Note: the PDK is modified. The flow below ran on ASAP7 with modified .lib files, in which the cells' delays, pin capacitances and power were randomly rescaled. The results are therefore not those of the original ASAP7. The other PDK files (.lef, .gds, wire RC) are unchanged.

File: src/rtl/neuron_register_bank.sv
// neuron_register_bank: coefficient/offset/input register bank and the
// start/busy/done sequencer for the neuron core.
// Build option: define NRB_READBACK_EN to add the registered read-back mux
// and clear-on-read of the status sticky bits.
module neuron_register_bank #(
   parameter int              N_COEFF     = 20,
   parameter int              DATA_W      = 16,
   parameter int              ADDR_W      = 9,
   parameter logic [ADDR_W-1:0] COEFF_BASE  = 9'h00C,
   parameter logic [ADDR_W-1:0] START_ADDR  = 9'h08C,
   parameter logic [ADDR_W-1:0] STATUS_ADDR = 9'h090
) (
   input  logic                      Clock,
   input  logic                      Reset_n,
   input  logic [ADDR_W-1:0]         Address,
   input  logic                      Write,
   input  logic                      Read,
   input  logic [DATA_W-1:0]         WriteData,
   output logic [DATA_W-1:0]         ReadData,
   output logic                      ReadValid,
   output logic [N_COEFF*DATA_W-1:0] CoeffBus,
   output logic [DATA_W-1:0]         Offset,
   output logic [DATA_W-1:0]         Entrada,
   output logic                      Start,
   input  logic                      Done,
   output logic                      Busy,
   output logic                      WrErr
);

   localparam int IDX_W = ADDR_W - 2;

   typedef enum logic [1:0] {
      ST_IDLE  = 2'd0,
      ST_START = 2'd1,
      ST_RUN   = 2'd2
   } state_t;

   state_t            state_q, state_d;
   logic [DATA_W-1:0] coeff_q [N_COEFF];
   logic [DATA_W-1:0] coeff_d [N_COEFF];
   logic [DATA_W-1:0] offset_q, offset_d;
   logic [DATA_W-1:0] entrada_q, entrada_d;
   logic              start_q, start_d;
   logic              busy_q, busy_d;
   logic              done_sticky_q, done_sticky_d;
   logic              wr_err_q, wr_err_d;
   logic [DATA_W-1:0] read_data_q, read_data_d;
   logic              read_valid_q, read_valid_d;

   logic [IDX_W-1:0]  word_idx_s;
   logic              in_range_s;
   logic              is_idle_s;
   logic              data_wr_s;
   logic              start_cmd_s;
   logic              start_acc_s;
   logic              err_set_s;
   logic              done_set_s;
   logic              status_rd_s;
   logic [DATA_W-1:0] status_s;

   // Address decode and the handshake events seen at this edge.
   always_comb begin
      word_idx_s  = IDX_W'((Address - COEFF_BASE) >> 2);
      in_range_s  = (Address[1:0] == 2'b00) && (Address >= COEFF_BASE) &&
                    (word_idx_s < IDX_W'(N_COEFF + 2));
      is_idle_s   = (state_q == ST_IDLE);
      data_wr_s   = Write && in_range_s;
      start_cmd_s = Write && (Address == START_ADDR) && WriteData[0];
      start_acc_s = start_cmd_s && is_idle_s;
      // Any data or start write while a computation is in flight is a protocol error.
      err_set_s   = (!is_idle_s) && (data_wr_s || start_cmd_s);
      done_set_s  = (state_q == ST_RUN) && Done;
      status_s    = {{(DATA_W-3){1'b0}}, wr_err_q, done_sticky_q, busy_q};
`ifdef NRB_READBACK_EN
      status_rd_s = Read && (Address == STATUS_ADDR);
`else
      status_rd_s = 1'b0;
`endif
   end

   // Sequencer next state; Done outside RUN is ignored.
   always_comb begin
      state_d = state_q;
      case (state_q)
         ST_IDLE: begin
            if (start_acc_s) begin
               state_d = ST_START;
            end else begin
               state_d = ST_IDLE;
            end
         end
         ST_START: state_d = ST_RUN;
         ST_RUN: begin
            if (Done) begin
               state_d = ST_IDLE;
            end else begin
               state_d = ST_RUN;
            end
         end
         default: state_d = ST_IDLE;
      endcase
      start_d = (state_d == ST_START);
      busy_d  = (state_d != ST_IDLE);
   end

   // Data register loads, accepted only while idle so the core sees stable values.
   always_comb begin
      offset_d  = offset_q;
      entrada_d = entrada_q;
      for (int i = 0; i < N_COEFF; i++) begin
         if (data_wr_s && is_idle_s && (word_idx_s == IDX_W'(i))) begin
            coeff_d[i] = WriteData;
         end else begin
            coeff_d[i] = coeff_q[i];
         end
      end
      if (data_wr_s && is_idle_s && (word_idx_s == IDX_W'(N_COEFF))) begin
         offset_d = WriteData;
      end else begin
         offset_d = offset_q;
      end
      if (data_wr_s && is_idle_s && (word_idx_s == IDX_W'(N_COEFF + 1))) begin
         entrada_d = WriteData;
      end else begin
         entrada_d = entrada_q;
      end
   end

   // Sticky status bits: a set on the same edge as a clear takes priority.
   always_comb begin
      done_sticky_d = done_sticky_q;
      wr_err_d      = wr_err_q;
      if (done_set_s) begin
         done_sticky_d = 1'b1;
      end else if (start_acc_s || status_rd_s) begin
         done_sticky_d = 1'b0;
      end else begin
         done_sticky_d = done_sticky_q;
      end
      if (err_set_s) begin
         wr_err_d = 1'b1;
      end else if (start_acc_s || status_rd_s) begin
         wr_err_d = 1'b0;
      end else begin
         wr_err_d = wr_err_q;
      end
   end

`ifdef NRB_READBACK_EN
   // Read-back mux; returns pre-write values, unmapped addresses read as zero.
   always_comb begin
      read_valid_d = Read;
      read_data_d  = {DATA_W{1'b0}};
      if (Read && (Address == STATUS_ADDR)) begin
         read_data_d = status_s;
      end else if (Read && in_range_s) begin
         for (int i = 0; i < N_COEFF; i++) begin
            if (word_idx_s == IDX_W'(i)) begin
               read_data_d = coeff_q[i];
            end else begin
               read_data_d = read_data_d;
            end
         end
         if (word_idx_s == IDX_W'(N_COEFF)) begin
            read_data_d = offset_q;
         end else if (word_idx_s == IDX_W'(N_COEFF + 1)) begin
            read_data_d = entrada_q;
         end else begin
            read_data_d = read_data_d;
         end
      end else begin
         read_data_d = {DATA_W{1'b0}};
      end
   end
`else
   logic read_unused_s;
   logic [DATA_W-1:0] status_unused_s;
   assign read_unused_s   = Read;
   assign status_unused_s = status_s;

   // Without read-back the read port is tied off.
   always_comb begin
      read_valid_d = 1'b0;
      read_data_d  = {DATA_W{1'b0}};
   end
`endif

   // State and storage flops with synchronous active-low reset.
   always_ff @(posedge Clock) begin
      if (!Reset_n) begin
         state_q       <= ST_IDLE;
         for (int i = 0; i < N_COEFF; i++) begin
            coeff_q[i] <= {DATA_W{1'b0}};
         end
         offset_q      <= {DATA_W{1'b0}};
         entrada_q     <= {DATA_W{1'b0}};
         start_q       <= 1'b0;
         busy_q        <= 1'b0;
         done_sticky_q <= 1'b0;
         wr_err_q      <= 1'b0;
         read_data_q   <= {DATA_W{1'b0}};
         read_valid_q  <= 1'b0;
      end else begin
         state_q       <= state_d;
         for (int i = 0; i < N_COEFF; i++) begin
            coeff_q[i] <= coeff_d[i];
         end
         offset_q      <= offset_d;
         entrada_q     <= entrada_d;
         start_q       <= start_d;
         busy_q        <= busy_d;
         done_sticky_q <= done_sticky_d;
         wr_err_q      <= wr_err_d;
         read_data_q   <= read_data_d;
         read_valid_q  <= read_valid_d;
      end
   end

   // Flatten the coefficient array onto the core-facing bus.
   always_comb begin
      for (int i = 0; i < N_COEFF; i++) begin
         CoeffBus[i*DATA_W +: DATA_W] = coeff_q[i];
      end
   end

   assign Offset    = offset_q;
   assign Entrada   = entrada_q;
   assign Start     = start_q;
   assign Busy      = busy_q;
   assign WrErr     = wr_err_q;
   assign ReadData  = read_data_q;
   assign ReadValid = read_valid_q;

endmodule

File: config.mk
export PLATFORM = asap7
export DESIGN_NAME = neuron_register_bank
export DESIGN_NICKNAME = d
export VERILOG_FILES = /design/src/rtl/neuron_register_bank.sv
export SDC_FILE = /design/constraint.sdc
export NUM_CORES = 1
export LEC_CHECK = 0
export ABC_AREA = 1
export BUFFER_PORTS_ARGS = -buffer_cell BUFx2_ASAP7_75t_R
export CORE_ASPECT_RATIO = 0.9
export CORE_MARGIN = 1
export CORE_UTILIZATION = 55
export CORNER = TC
export DETAILED_ROUTE_END_ITERATION = 8
export PLACE_DENSITY = 0.86
export SYNTH_ARGS = -nofsm -noshare
export SYNTH_HDL_FRONTEND = slang
export SYNTH_SLANG_ARGS = --single-unit
export TC_NLDM_LIB_FILES = /design/modified/asap7sc7p5t_AO_RVT_TT_nldm_211120.lib /design/modified/asap7sc7p5t_INVBUF_RVT_TT_nldm_220122.lib /design/modified/asap7sc7p5t_OA_RVT_TT_nldm_211120.lib /design/modified/asap7sc7p5t_SIMPLE_RVT_TT_nldm_211120.lib /design/modified/asap7sc7p5t_SEQ_RVT_TT_nldm_220123.lib
File: constraint.sdc
# times in ps, capacitances in fF
create_clock -name Clock -period 260 [get_ports Clock]
set_input_delay 26 -clock Clock [delete_from_list [all_inputs] [get_ports Clock]]
set_output_delay 26 -clock Clock [all_outputs]
set_load 2 [all_outputs]
File: asap7_excerpts/config.mk
# Some lines of asap7/config.mk
# The design's config.mk overrides what is set with ?=.
export DONT_USE_CELLS          = *x1p*_ASAP7* *xp*_ASAP7*
export DONT_USE_CELLS          += SDF* ICG*
export MIN_ROUTING_LAYER       ?= M2
export MIN_CLK_ROUTING_LAYER   ?= M4
export MAX_ROUTING_LAYER       ?= M7
File: asap7_excerpts/tech.lef
# Some lines of asap7/lef/asap7_tech_1x_201209.lef
LAYER M2
  TYPE ROUTING ;
  DIRECTION HORIZONTAL ;
  WIDTH 0.018 ;
  PITCH 0.045 0.036 ;
END M2
LAYER M3
  TYPE ROUTING ;
  DIRECTION VERTICAL ;
  PITCH 0.036 ;
  WIDTH 0.018 ;
END M3
LAYER M4
  TYPE ROUTING ;
  DIRECTION HORIZONTAL ;
  PITCH 0.048 ;
  WIDTH 0.024 ;
END M4
LAYER M5
  TYPE ROUTING ;
  DIRECTION VERTICAL ;
  PITCH 0.048 ;
  WIDTH 0.024 ;
END M5
LAYER M6
  TYPE ROUTING ;
  DIRECTION HORIZONTAL ;
  PITCH 0.064 ;
  WIDTH 0.032 ;
END M6
LAYER M7
  TYPE ROUTING ;
  DIRECTION VERTICAL ;
  PITCH 0.064 ;
  WIDTH 0.032 ;
  TYPE ROUTING ;
  DIRECTION VERTICAL ;
END M7
# Some lines of asap7/lef/asap7sc7p5t_28_R_1x_220121a.lef
SITE asap7sc7p5t
  CLASS CORE ;
  SIZE 0.054 BY 0.270 ;
END asap7sc7p5t
File: asap7_excerpts/setRC.tcl
# Some lines of asap7/setRC.tcl
# Resistance in kohm and capacitance in fF, per um of wire. Final timing uses extracted values instead.
set_layer_rc -layer M2 -resistance 4.62311E-02 -capacitance 1.84542E-01
set_layer_rc -layer M3 -resistance 3.63251E-02 -capacitance 1.53955E-01
set_layer_rc -layer M4 -resistance 2.03083E-02 -capacitance 1.89434E-01
set_layer_rc -layer M5 -resistance 1.93005E-02 -capacitance 1.71593E-01
set_layer_rc -layer M6 -resistance 1.18619E-02 -capacitance 1.76146E-01
set_layer_rc -layer M7 -resistance 1.25311E-02 -capacitance 1.47030E-01
set_wire_rc -signal -resistance 3.23151E-02 -capacitance 1.73323E-01
set_wire_rc -clock -resistance 5.13971E-02 -capacitance 1.44549E-01
File: asap7_excerpts/modified/cells.lib
/* modified .lib: these are not the original PDK's values */
/* An excerpt, not the whole library; the values are the modified ones that the flow read. Cells:
   for some kinds of gate, the type with the most instances after synthesis of the first run. It
   also covers part of the worst setup path after layout of the first run. Some of that path's arcs
   have their delay table, with only the index points near the path's slews and loads. The other
   tables are samples, cut to their first index points. All files have the units and conditions of
   the first. Other cells, attributes and tables are omitted. */
/* /design/modified/asap7sc7p5t_AO_RVT_TT_nldm_211120.lib (modified) */
library (asap7sc7p5t_AO_RVT_TT_nldm_211120) {
  delay_model : table_lookup;
  capacitive_load_unit (1,ff);
  leakage_power_unit : "1pW";
  time_unit : "1ps";
  voltage_unit : "1V";
  nom_voltage : 0.7;
  lu_table_template (delay_template_7x7_x1) {
    variable_1 : input_net_transition;
    variable_2 : total_output_net_capacitance;
  }
  power_lut_template (power_template_7x7_x1) {
    variable_1 : input_transition_time;
    variable_2 : total_output_net_capacitance;
  }
  cell (AOI21x1_ASAP7_75t_R) {
    area : 0.11664;
    leakage_power () {
      value : 222.178;
    }
    pin (Y) {
      direction : output;
      function : "(!A1 * !B) + (!A2 * !B)";
      timing () {
        related_pin : "A2";
        timing_sense : negative_unate;
        timing_type : combinational;
        cell_fall (delay_template_7x7_x1) {
          index_1 ("20, 40");
          index_2 ("0.72, 1.44");
          values ( \
            "6.46929, 7.88323", \
            "8.18967, 9.89985" \
          );
        }
      }
      internal_power () {
        related_pin : "B";
        when : "(!A1 * !A2)";
        rise_power (power_template_7x7_x1) {
          index_1 ("5, 10, 20");
          index_2 ("0.36, 0.72");
          values ( \
            "0.304388, 0.309125", \
            "0.297494, 0.303385", \
            "0.29718, 0.297107" \
          );
        }
      }
    }
    pin (A1) {
      direction : input;
      capacitance : 1.1459;
      rise_capacitance : 1.13179;
      fall_capacitance : 1.1459;
    }
    pin (A2) {
      direction : input;
      capacitance : 0.992188;
      rise_capacitance : 0.992188;
      fall_capacitance : 0.991339;
    }
    pin (B) {
      direction : input;
      capacitance : 1.1684;
      rise_capacitance : 1.1684;
      fall_capacitance : 1.16637;
    }
  }
}
/* /design/modified/asap7sc7p5t_INVBUF_RVT_TT_nldm_220122.lib (modified) */
library (asap7sc7p5t_INVBUF_RVT_TT_nldm_211120) {
  lu_table_template (delay_template_7x7_x1) {
    variable_1 : input_net_transition;
    variable_2 : total_output_net_capacitance;
  }
  cell (BUFx2_ASAP7_75t_R) {
    area : 0.0729;
    leakage_power () {
      value : 154.161;
    }
    pin (Y) {
      direction : output;
      function : "A";
    }
    pin (A) {
      direction : input;
      capacitance : 0.657163;
      rise_capacitance : 0.657163;
      fall_capacitance : 0.657103;
    }
  }
  cell (BUFx6f_ASAP7_75t_R) {
    area : 0.1458;
    pin (Y) {
      direction : output;
      function : "A";
      timing () {
        related_pin : "A";
        timing_sense : positive_unate;
        timing_type : combinational;
        cell_fall (delay_template_7x7_x1) {
          index_1 ("20, 40");
          index_2 ("11.52, 23.04, 46.08");
          values ( \
            "19.3452, 24.1061, 33.198", \
            "23.7857, 28.5857, 37.6656" \
          );
        }
      }
    }
    pin (A) {
      direction : input;
      capacitance : 1.47953;
      rise_capacitance : 1.47808;
      fall_capacitance : 1.47953;
    }
  }
  cell (INVx1_ASAP7_75t_R) {
    area : 0.04374;
    leakage_power () {
      value : 81.8541;
    }
    pin (Y) {
      direction : output;
      function : "!A";
      timing () {
        related_pin : "A";
        timing_sense : negative_unate;
        timing_type : combinational;
        cell_fall (delay_template_7x7_x1) {
          index_1 ("5, 10, 20, 40");
          index_2 ("11.52, 23.04, 46.08");
          values ( \
            "27.977, 53.2977, 104.061", \
            "29.0775, 54.4417, 105.14", \
            "31.5513, 56.8035, 107.511", \
            "36.4854, 61.6961, 112.323" \
          );
        }
      }
    }
    pin (A) {
      direction : input;
      capacitance : 0.719116;
      rise_capacitance : 0.719116;
      fall_capacitance : 0.718791;
    }
  }
}
/* /design/modified/asap7sc7p5t_OA_RVT_TT_nldm_211120.lib (modified) */
library (asap7sc7p5t_OA_RVT_TT_nldm_211120) {
  lu_table_template (delay_template_7x7_x1) {
    variable_1 : input_net_transition;
    variable_2 : total_output_net_capacitance;
  }
  cell (OAI21x1_ASAP7_75t_R) {
    area : 0.11664;
    leakage_power () {
      value : 145.688;
    }
    pin (Y) {
      direction : output;
      function : "(!A1 * !A2) + (!B)";
      timing () {
        related_pin : "A1";
        timing_sense : negative_unate;
        timing_type : combinational;
        cell_rise (delay_template_7x7_x1) {
          index_1 ("5, 10, 20");
          index_2 ("0.72, 1.44");
          values ( \
            "5.1658, 6.5907", \
            "5.9243, 7.3635", \
            "7.4976, 9.0115" \
          );
        }
      }
    }
    pin (A1) {
      direction : input;
      capacitance : 1.33488;
      rise_capacitance : 1.33488;
      fall_capacitance : 1.31646;
    }
    pin (A2) {
      direction : input;
      capacitance : 1.143;
      rise_capacitance : 1.143;
      fall_capacitance : 1.14291;
    }
    pin (B) {
      direction : input;
      capacitance : 1.50083;
      rise_capacitance : 1.49826;
      fall_capacitance : 1.50083;
    }
  }
}
/* /design/modified/asap7sc7p5t_SIMPLE_RVT_TT_nldm_211120.lib (modified) */
library (asap7sc7p5t_SIMPLE_RVT_TT_nldm_211120) {
  lu_table_template (delay_template_7x7_x1) {
    variable_1 : input_net_transition;
    variable_2 : total_output_net_capacitance;
  }
  power_lut_template (power_template_7x7_x1) {
    variable_1 : input_transition_time;
    variable_2 : total_output_net_capacitance;
  }
  cell (NAND3x1_ASAP7_75t_R) {
    area : 0.16038;
    leakage_power () {
      value : 134.534;
    }
    pin (Y) {
      direction : output;
      function : "(!A) + (!B) + (!C)";
      timing () {
        related_pin : "A";
        timing_sense : negative_unate;
        timing_type : combinational;
        cell_rise (delay_template_7x7_x1) {
          index_1 ("40, 80");
          index_2 ("0.72, 1.44");
          values ( \
            "12.5215, 15.4052", \
            "16.9963, 20.9366" \
          );
        }
      }
      internal_power () {
        related_pin : "C";
        rise_power (power_template_7x7_x1) {
          index_1 ("5, 10");
          index_2 ("0.72, 1.44");
          values ( \
            "0.368179, 0.368143", \
            "0.361215, 0.362951" \
          );
        }
      }
    }
    pin (A) {
      direction : input;
      capacitance : 1.33239;
      rise_capacitance : 1.33126;
      fall_capacitance : 1.33239;
    }
    pin (B) {
      direction : input;
      capacitance : 1.29814;
      rise_capacitance : 1.29814;
      fall_capacitance : 1.24339;
    }
    pin (C) {
      direction : input;
      capacitance : 1.24424;
      rise_capacitance : 1.24424;
      fall_capacitance : 1.18431;
    }
  }
  cell (NOR2x1_ASAP7_75t_R) {
    area : 0.08748;
    leakage_power () {
      value : 183.821;
    }
    pin (Y) {
      direction : output;
      function : "(!A * !B)";
      timing () {
        related_pin : "A";
        timing_sense : negative_unate;
        timing_type : combinational;
        cell_rise (delay_template_7x7_x1) {
          index_1 ("5, 10, 20");
          index_2 ("0.72, 1.44");
          values ( \
            "8.16661, 10.6354", \
            "9.48967, 11.9779", \
            "11.5903, 14.3591" \
          );
        }
      }
    }
    pin (A) {
      direction : input;
      capacitance : 1.14155;
      rise_capacitance : 1.09867;
      fall_capacitance : 1.14155;
    }
    pin (B) {
      direction : input;
      capacitance : 1.15959;
      rise_capacitance : 1.15959;
      fall_capacitance : 1.15677;
    }
  }
  cell (OR3x1_ASAP7_75t_R) {
    area : 0.08748;
    leakage_power () {
      value : 215.355;
    }
    pin (Y) {
      direction : output;
      function : "(A) + (B) + (C)";
      timing () {
        related_pin : "A";
        timing_sense : positive_unate;
        timing_type : combinational;
        cell_rise (delay_template_7x7_x1) {
          index_1 ("5, 10, 20");
          index_2 ("0.72, 1.44");
          values ( \
            "10.2446, 12.601", \
            "11.5349, 13.8869", \
            "13.7487, 16.1063" \
          );
        }
      }
    }
    pin (A) {
      direction : input;
      capacitance : 0.579679;
      rise_capacitance : 0.579679;
      fall_capacitance : 0.577624;
    }
    pin (B) {
      direction : input;
      capacitance : 0.542001;
      rise_capacitance : 0.530908;
      fall_capacitance : 0.542001;
    }
    pin (C) {
      direction : input;
      capacitance : 0.542281;
      rise_capacitance : 0.530154;
      fall_capacitance : 0.542281;
    }
  }
  cell (TIELOx1_ASAP7_75t_R) {
    area : 0.04374;
    leakage_power () {
      value : 1.75493;
    }
    pin (L) {
      direction : output;
      function : "0";
    }
  }
  cell (XOR2x2_ASAP7_75t_R) {
    area : 0.16038;
    leakage_power () {
      value : 320.655;
    }
    pin (Y) {
      direction : output;
      function : "(A * !B) + (!A * B)";
      timing () {
        related_pin : "A";
        timing_sense : positive_unate;
        timing_type : combinational;
        when : "!B";
        cell_rise (delay_template_7x7_x1) {
          index_1 ("5, 10, 20");
          index_2 ("1.44, 2.88, 5.76");
          values ( \
            "12.3186, 14.4077, 17.9882", \
            "12.9637, 15.0514, 18.6319", \
            "14.1598, 16.2378, 19.8058" \
          );
        }
      }
    }
    pin (A) {
      direction : input;
      capacitance : 1.02213;
      rise_capacitance : 0.931453;
      fall_capacitance : 1.02213;
    }
    pin (B) {
      direction : input;
      capacitance : 1.07895;
      rise_capacitance : 1.07895;
      fall_capacitance : 1.07041;
    }
  }
}
/* /design/modified/asap7sc7p5t_SEQ_RVT_TT_nldm_220123.lib (modified) */
library (asap7sc7p5t_SEQ_RVT_TT_nldm_220123) {
  lu_table_template (delay_template_7x7) {
    variable_1 : input_net_transition;
    variable_2 : total_output_net_capacitance;
  }
  power_lut_template (passive_power_template_7x1) {
    variable_1 : input_transition_time;
  }
  cell (DFFHQNx1_ASAP7_75t_R) {
    area : 0.2916;
    leakage_power () {
      value : 323.929;
    }
    pin (QN) {
      direction : output;
      function : "IQN";
      timing () {
        related_pin : "CLK";
        timing_sense : non_unate;
        timing_type : rising_edge;
        cell_fall (delay_template_7x7) {
          index_1 ("10, 20");
          index_2 ("1.44, 2.88");
          values ( \
            "36.1329, 41.8713", \
            "38.3912, 44.1285" \
          );
        }
      }
    }
    pin (CLK) {
      direction : input;
      capacitance : 0.50322;
      rise_capacitance : 0.502935;
      fall_capacitance : 0.50322;
      internal_power () {
        when : "(!D * !QN)";
        fall_power (passive_power_template_7x1) {
          index_1 ("5, 10, 20");
          values ( \
            "0.430378, 0.427804, 0.423379" \
          );
        }
      }
    }
    pin (D) {
      direction : input;
      capacitance : 0.592351;
      rise_capacitance : 0.592351;
      fall_capacitance : 0.589048;
    }
    ff (IQN,IQNN) {
      clocked_on : "CLK";
      next_state : "!D";
    }
  }
}
Results with the modified .lib:
After elaboration in Yosys (flattened, before gate mapping)
Memory sizes are Yosys's and may differ from the RTL's.
Index checks and enable logic that the tools add are counted.
{ "totals": {"ff_bits": 37, "mem_bits_rw": 320, "inputBits": 30, "output_inout_bits": 372, "elab_cells": 139, "memories": 1} }
{ "memory_table": {"columns": ["name", "depth", "word_bits", "rd", "rd_ports_with_merged_regs", "write_ports", "line", "source"], "rows": [
  ["coeff_q", 20, 16, 20, 0, 20, "39", "logic [DATA_W-1:0] coeff_q [N_COEFF];"]
]} }
{ "classes": {"add_sub_neg": 1, "magnitude_cmp": 2, "eq_ne": 25, "mux": 47, "bitwise": 20, "n_reduce_logical": 37} }
{ "ops": {"columns": ["op", "count"], "rows": [
  ["$mux 16", 40],
  ["$eq 7x4->1 const B", 8],
  ["$eq 7x5->1 const B", 6],
  ["$logic_and 1x1->1", 30],
  ["$eq 7x3->1 const B", 4],
  ["$or 1x1->1", 20],
  ["$eq 7x2->1 const B", 2],
  ["$eq 9x8->1 const B", 1],
  ["$ge 9x4->1 const B", 1],
  ["$sub 9x4->9 const B", 1],
  ["$eq 7x1->1 const B", 1],
  ["$logic_not 7->1", 1],
  ["$lt 7x5->1 const B", 1],
  ["$pmux 2 s3", 1],
  ["$mux 1", 5],
  ["$eq 2x1->1 const B", 2],
  ["$logic_not 2->1", 2],
  ["$reduce_bool 2->1", 2],
  ["$eq 2x2->1 const B", 1],
  ["$mux 2", 1],
  ["$logic_not 1->1", 1],
  ["$logic_or 1x1->1", 1]
]} }

Logic depth before layout (Yosys ltp)
Gate-level depths: netlist of the first run.
{ "logic_depth": {"depth_word": 8, "mapped_depth": 13, "mapped_depth_nobuf": 11} }

Least setup slack after synthesis of the first run
No wires, ideal clock.
{ "synth_path": {"path_kind": "input -> register", "from": "in Address[2]", "to": "mem coeff_q[12][5] (netlist: coeff_q[0][197])", "setup_ps": 13.9, "arrival_time_ps": 185.9, "required_time_ps": 246.1, "path_slack_ps": 60.2, "cell_stages": 8, "path_buffers": 1, "path_cell_list": "NAND2x2 > INVx2 > NAND2x1 > NOR2x1 > INVx1 > BUFx2 > OAI21x1 > AOI21x1"} }
{ "synth_rtl": {"columns": ["item", "line", "source"], "rows": [
  ["start: declaration", "15", "input logic [ADDR_W-1:0] Address,"],
  ["end: declaration", "39", null]
]} }

Use of the excerpt's cells after synthesis of the first run
{ "synth_cell_usage": {"columns": ["cell_type", "count", "total_area_um2"], "rows": [
  ["INVx1", 395, 17.277],
  ["DFFHQNx1", 356, 103.810],
  ["AOI21x1", 352, 41.057],
  ["NAND3x1", 307, 49.237],
  ["OAI21x1", 290, 33.826],
  ["BUFx2", 162, 11.810],
  ["BUFx6f", 8, 1.166],
  ["NOR2x1", 8, 0.700],
  ["OR3x1", 8, 0.700],
  ["XOR2x2", 1, 0.160],
  ["TIELOx1", 1, 0.044],
  ["types not in the excerpt (17)", 217, 22.599],
  ["all cells", 2105, 282.385]
]} }

Cell delays on the worst setup path of the routed design of the first run
Loads are pin plus wire capacitance. Wire resistance can move a delay away from a plain table lookup.
{ "layout_path_start": {"path_kind": "register -> register", "launch_clk_at_ps": 63.9} }
{ "layout_arcs": {"columns": ["cell_type", "pins", "edge_in_out", "wire_delay_in_ps", "input_transition_ps", "fanout", "load_fF", "arc_delay_ps"], "rows": [
  ["DFFHQNx1", "CLK->QN", "rise->fall", 0.0, 13.8, 2, 1.83, 38.5],
  ["NAND2x1", "A->Y", "fall->rise", 0.1, 19.5, 2, 1.85, 12.9],
  ["INVx1", "A->Y", "rise->fall", 0.1, 15.6, 7, 13.86, 33.7],
  ["NAND3x2", "C->Y", "fall->rise", 3.4, 71.4, 5, 11.11, 36.5],
  ["INVx4", "A->Y", "rise->fall", 4.0, 49.1, 7, 11.08, 16.9],
  ["BUFx6f", "A->Y", "fall->fall", 1.0, 21.9, 26, 38.70, 23.1],
  ["NAND3x1", "A->Y", "fall->rise", 15.8, 61.0, 1, 1.16, 16.9],
  ["AOI21x1", "A2->Y", "rise->fall", 0.1, 25.3, 1, 0.78, 7.0]
]} }
{ "layout_path_end": {"arrival_time_ps": 274.1, "required_time_ps": 316.8, "path_slack_ps": 42.8} }

Results with the modified .lib:
==> results of run 1 <==
[tightest hold or removal path, delay by kind of cell]
kind | cells | cell delay [ps]
simple gates | 1 | 15
buf+inv | 2 | 29
compound gates | 1 | 5
[cells in the mapped netlist, types with 4 or more instances]
library cell / count
INVx1: 395
DFFHQNx1: 356
AOI21x1: 352
NAND3x1: 307
OAI21x1: 290
BUFx2: 162
AO21x1: 66
NAND2x1: 63
BUFx3: 35
BUFx12f: 9
BUFx4f: 9
BUFx6f: 8
INVx2: 8
NOR2x1: 8
OR3x1: 8
NAND3x2: 5
NOR2x2: 4
[state kept, by name (all words and copies together) (netlist names)]
signal   cells
coeff_q    320
state_q      2
Offset      16
WrErr        1
Busy         1
Entrada     16
[cell families after synthesis]
kind of cell           after synthesis  synth area share (%)
XOR/XNOR                             1                0.0568
other                                1                0.0155
flip-flops                         356                  36.8
AND/OR/NAND/NOR                    404                  21.0
AO/OA/AOI/OAI                      715                  28.9
buffers and inverters              628                  13.2
[report_power, final]
part	switching (W)	leakage, nW	internal, W
Combinational	0.000200	270	0.0000274
Sequential	0.000000135	110	0.00122
Clock	0.000609	12.7	0.000481
[through the flow]
stage | std cells | util, %
3_3_place_gp | 2529 | 60.3
3_5_place_dp | 2529 | 60.3
4_1_cts | 2569 | 61.9
5_1_grt | 2569 | 61.9
6_report | 2569 | 61.9
2_1_floorplan | 2121 | -
[worst paths after layout]
check	endpoint	slack (ps)	cells after the start
min	coeff_q[0][156]	5	4
max	coeff_q[0][79]	43	7
min reg2reg	coeff_q[0][282]	39	3
max reg2reg	coeff_q[0][79]	43	7
[layout make-up]
class | count | area [µm²] | share of cell area [%]
Inverter | 405 | 18.0 | 5.72
Clock inverter | 4 | 0.612 | 0.195
Timing Repair Buffer | 483 | 38.5 | 12.3
Tie cell | 17 | 0.744 | 0.237
Multi-Input combinational cell | 1120 | 141 | 44.9
Tap cell | 158 | 4.61 | 1.47
Sequential cell | 356 | 104 | 33.0
Clock buffer | 26 | 6.84 | 2.18
[layer usage]
metal  vias to the layer above  global-route usage, %  routed length (µm)
M7                           -                      0                   0
M6                           0                  0.111                   6
M5                           2                   2.35                 220
M4                         263                   3.97                 885
M3                        1495                   27.5                3430
M2                       11099                   30.6                2370
M1                        7309                      -                   -
==> flow_summary.yaml, run 1 <==
die:
  die_height_um: 23.5
  initial_core_util_pct: 55.6
  core-area_um2: 508
  rows: 79
  dieWidth_um: 25.9
  die-area_um2: 608
  ioPinCount: 402
clock_tree:
  htree_levels: 1
  cts_resized: 0
  worstSkewPairLatency_ps: 65
  numCtsBuffers: 18
  cts_buffer_depth: 3
  ctsHoldBuffers: 10
  clkSlewWorstSetupHoldPaths_ps: 17
  clockRootBuffer: "BUFx8"
  cts_sinks: 356
  cts_tree: "done"
  postCtsSetupRepairBufs: 0
critical_path:
  crit_path_start: "state_q[1]"
  worstReg2RegStart: "state_q[1]"
  crit_type: "flip-flop to flip-flop"
  startpoint_type: "flip-flop"
  crit_chain: "NAND2x1 -> INVx1 -> NAND3x2 -> INVx4 -> BUFx6f -> NAND3x1 -> AOI21x1"
  slowest_delay_ps: 39
  cp_data_required_time_ps: 317
  path_buf_inv: 3
  cp-end-kind: "flip-flop"
  cp_slowest_cell: "DFFHQNx1"
  cp_top_family: "buffers and inverters"
  cp.arrival_ps: 274
  path_max_fanout: 26
power_and_ir_drop:
  leakagePower_nw: 393
  vdd_drop_max_uv: 5210
  power.density_nw_per_um2: 8080
  power_w: 0.00254
flow_run:
  cap_violations: 0
timing:
  clock_skew_ps: 6.31
  finalHoldViolCount: 0
  slew_violations: 0
  finalCriticalPeriod_ps: 217
  tightest_slew_ps: 173
  fmax_mhz: 4600
  rsz0062_at_grt: "false"
  maxSlewHeadroom_pct: 46.0
  tns_ps: 0
  fin_crit_sh_pct: 83.6
  setup_viol: 0
  fin_hold_ws_ps: 4.92
  setup_slack_ps: 42.8
cells_and_area:
  nNetsFinal: 2431
  stdcell_area_um2: 314
  layout_common_cells: "INVx1, BUFx2, DFFHQNx1, AOI21x1, NAND3x1"
  n_fill_cell: 2334
  syn2layout_area_growth_pct: 11.3
  layout-drive-gt1-share_pct: 22.5
  antenna_cells: 0
synth:
  synthArstFlopShare_pct: 0
  synthTopCellsByArea: "DFFHQNx1, NAND3x1, AOI21x1"
  yosysTopAreaCell: "DFFHQNx1"
  syn-cell-area_um2: 282
  ys_ff_latch: 356
  avgSynthCellArea_um2: 0.134
  yosysSeqAreaShare_pct: 36.8
  yosys.area.top_type_share_pct: 36.8
  synthDistinctLibCells: 28
  dominantRegCellSynth: "DFFHQNx1"
  yosysWarnings: 2
  syn-instance-count: 2105
routing:
  drc: 0
  viasPerCell: 7.85
  ant_nets: 0
  drt_iter0_markers: 420
  routed_wl_um: 6910
  dr.pass1.iters: 6
  wl_per_cell_um: 2.69
  vias: 20168
hold_path:
  hold_path_class: "primary input to flip-flop"
  min_from: "WriteData[12]"
placed_design:
  io_buffers: 383
  place_congestion: 0.561
  pre_cts_ws_ps: 6.57
  place_area_um2: 306
  dp_hpwl_um: 4770
grt:
  grt-ovfl-total: 0
  grt_start_max_net_pins: 48
  grt_first_pass_wirelength_um: 10300
  grt_pass1_vias: 18161
  grt_usage_pct: 13.3
status:
  outcome: "complete, no violations"
(Power assumes the default switching activity.)
==> run 2, diff against run 1 <==
--- a/config.mk
+++ b/config.mk
@@ -5,14 +5,14 @@
 export SDC_FILE = /design/constraint.sdc
 export NUM_CORES = 1
 export LEC_CHECK = 0
-export ABC_AREA = 1
+export ABC_AREA = 0
 export BUFFER_PORTS_ARGS = -buffer_cell BUFx2_ASAP7_75t_R
 export CORE_ASPECT_RATIO = 0.9
 export CORE_MARGIN = 1
 export CORE_UTILIZATION = 55
 export CORNER = TC
 export DETAILED_ROUTE_END_ITERATION = 8
-export PLACE_DENSITY = 0.86
+export PLACE_DENSITY = 0.88
 export SYNTH_ARGS = -nofsm -noshare
 export SYNTH_HDL_FRONTEND = slang
 export SYNTH_SLANG_ARGS = --single-unit
==> constraint.sdc (replaced) <==
# times in ps, capacitances in fF
create_clock -name Clock -period 200 [get_ports Clock]
set_input_delay 20 -clock Clock [delete_from_list [all_inputs] [get_ports Clock]]
set_output_delay 20 -clock Clock [all_outputs]
set_load 2 [all_outputs]
Results with the modified .lib:
==> run 2 against run 1 <==
The run now ends with negative setup slack unresolved. Global-route usage increased by 0.82 points. Clock-buffer cell count is 36 higher. Die area decreased by 22%. Design area is 19% lower. Utilization is 5.1 points higher. Sequential cell count did not move. Hold slack better by 0.83 ps.
==> flow_summary.yaml, run 2 <==
status:
  outcome: "finished with violations"
  failed_checks: "negative setup slack"
timing:
  maxSlewHeadroom_pct: 53.0
  slew_violations: 0
  setup_viol: 16
  finalCriticalPeriod_ps: 203
  clock_skew_ps: 4.97
  finalHoldViolCount: 0
  rsz0062_at_grt: "true"
  fin_crit_sh_pct: 101
  setup_slack_ps: -2.72
  fin_hold_ws_ps: 5.75
  fmax_mhz: 4930
  tightest_slew_ps: 150
synth:
  syn-cell-area_um2: 214
  synthDistinctLibCells: 26
  syn-instance-count: 1682
  ys_ff_latch: 356
  synth_common_cells: "INVx1, DFFHQNx1, OA211x2, NAND2x1, BUFx2"
  yosysWarnings: 2
  synthTopCellsByArea: "DFFHQNx1, OA211x2, NAND2x1"
  yosysSeqAreaShare_pct: 48.6
  synth.most_common_cell: "INVx1"
  yosysTopAreaCell: "DFFHQNx1"
  avgSynthCellArea_um2: 0.127
  dominantRegCellSynth: "DFFHQNx1"
  synthArstFlopShare_pct: 0
  yosys.area.top_type_share_pct: 48.6
grt:
  grt_util_m2_pct: 31.4
  grt_first_pass_wirelength_um: 8360
  grt_start_max_net_pins: 78
  grt_pass1_vias: 15045
  grt_util_m3_pct: 28.0
  grt-ovfl-total: 0
  grt_usage_pct: 14.1
  grt_busiest_layer: "M2"
  m4_usage_pct: 4.77
flow_run:
  cap_violations: 0
die:
  dieWidth_um: 22.8
  core-area_um2: 381
  ioPinCount: 402
  rows: 68
  die_height_um: 20.7
  initial_core_util_pct: 56.1
  die-area_um2: 472
critical_path:
  worstReg2RegStart: "state_q[1]"
  reg2reg_to: "coeff_q[0][282]"
  rr_worst_depth: 7
  cp.arrival_ps: 262
  path_max_fanout: 16
  crit_type: "flip-flop to flip-flop"
  cp_data_required_time_ps: 259
  cp-end-kind: "flip-flop"
  startpoint_type: "flip-flop"
  rrSetupSlack_ps: -3
cells_and_area:
  syn2layout_area_growth_pct: 19.3
  layout_commonest_cell: "BUFx2"
  regMostFlops: "coeff_q"
  nNetsFinal: 2077
  largest_reg_flops: 320
  layout_common_cells: "BUFx2, INVx1, DFFHQNx1, OA211x2, NAND2x1"
  final_cells: 2210
  fin_util_pct: 66.9
  antenna_cells: 0
  layout-drive-gt1-share_pct: 44.9
routing:
  route.m3.wl_um: 2750
  wl_m4_um: 897
  viasPerCell: 7.57
  drc: 0
  wl_per_cell_um: 2.60
  drt-m2-wl_um: 1790
  dr.pass1.iters: 6
  vias: 16726
  ant_nets: 0
  drt_iter0_markers: 627
  routed_wl_um: 5740
hold_path:
  hold_path_class: "primary input to flip-flop"
  whs_endpoint: "state_q[0]"
  min_from: "Address[4]"
  worstHoldPathCells: 4
clock_tree:
  clkSlewWorstSetupHoldPaths_ps: 12
  worstSkewPairLatency_ps: 70
  cts_buffer_depth: 3
  cts_sinks: 356
  numCtsBuffers: 37
  clockRootBuffer: "BUFx4"
  htree_levels: 2
  cts_tree: "done"
power_and_ir_drop:
  power_w: 0.00333
  power.density_nw_per_um2: 13100
  leakagePower_nw: 353
  vdd_drop_max_uv: 6550
placed_design:
  dp_hpwl_um: 3770
  dp.cells: 2113
  place_congestion: 0.591
  io_buffers: 383
  pre_cts_ws_ps: -4.27
run 2: cell types whose count changed after synthesis, sizes merged, moves of 6 or more:
cell | before | now
NAND3 | 312 | 1
BUF | 223 | 182
OR4 | 0 | 10
NAND2 | 66 | 295
INV | 405 | 366
OAI21 | 290 | 0
NOR2 | 12 | 3
AND2 | 0 | 6
OA211 | 0 | 351
AOI21 | 352 | 0
OR5 | 1 | 16
run 2: final cells by class:
cell class,count,area (µm²)
Inverter,366,16.0
Clock inverter,4,0.306
Tap cell,136,3.97
Sequential cell,356,104
Fill cell,1633,126
Multi-Input combinational cell,777,80.3
Clock buffer,62,9.51
Tie cell,17,0.744
Timing Repair Buffer,492,40.3
run 2: through the flow:
step	cell area, µm²	setup TNS, ps
final	255	-19.0
after global routing	255	-104
after CTS	253	0
after detailed placement	242	-227
after global placement	242	-17.4
after floorplan	215	0
run 2: worst max-delay path by stage:
stage / end / from / cells past startpoint / slack (ps)
finish: coeff_q[0][282] / state_q[1] / 7 / -3
global route: coeff_q[0][179] / state_q[1] / 6 / -5
CTS: coeff_q[0][282] / state_q[1] / 7 / 0.07
detailed placement: coeff_q[0][315] / Address[2] / 7 / -4
global placement: coeff_q[0][217] / Address[2] / 8 / -0.8
floorplan: coeff_q[0][219] / Address[2] / 9 / 0.1
run 2: power breakdown:
| group | internal, W | leakage (nW) | total, W | switching (W) |
|---|---|---|---|---|
| sequential | 0.00160 | 110 | 0.00160 | 0.00000192 |
| combinational | 0.0000399 | 228 | 0.000167 | 0.000126 |
| clock | 0.000778 | 14.8 | 0.00157 | 0.000789 |
| total | 0.00242 | 353 | 0.00333 | 0.000917 |
run 2: critical path, stage by stage (launching register included):
cell      delay (ps)
DFFHQNx1          40
NAND2x1           12
OR3x1             32
BUFx6f            17
OR5x1             39
BUFx6f            17
NAND2x1           11
OA211x2           13
run 2: kinds of logic (layout without fill, tap and decap cells):
group                     after synthesis  after routing  synth area share (%)
AOI/OAI and AO/OA                     422            422                  22.2
and+or+nand+nor                       353            353                  15.1
buffers and inverters                 548            924                  14.0
DFF                                   356            356                  48.6
other                                   1             17                0.0205
xor gates and xnor gates                2              2                 0.150
run 2: routing by layer:
layer | vias up | share of wire [%]
M7 | - | 0.070
M6 | 2 | 0
M5 | 2 | 5.0
M4 | 329 | 16
M3 | 1544 | 48
M2 | 8740 | 31
M1 | 6109 | -
run 2: timing repair:
action / 4_1_cts / 5_1_grt
setup endpoints to repair: 19 / 90
hold buffers: 23 / 0
pin swaps: 3 / 6
setup buffers: 0 / 1
cloned: 0 / 7
resized for setup: 0 / 22
endpoints found under the hold margin: 340 / 0
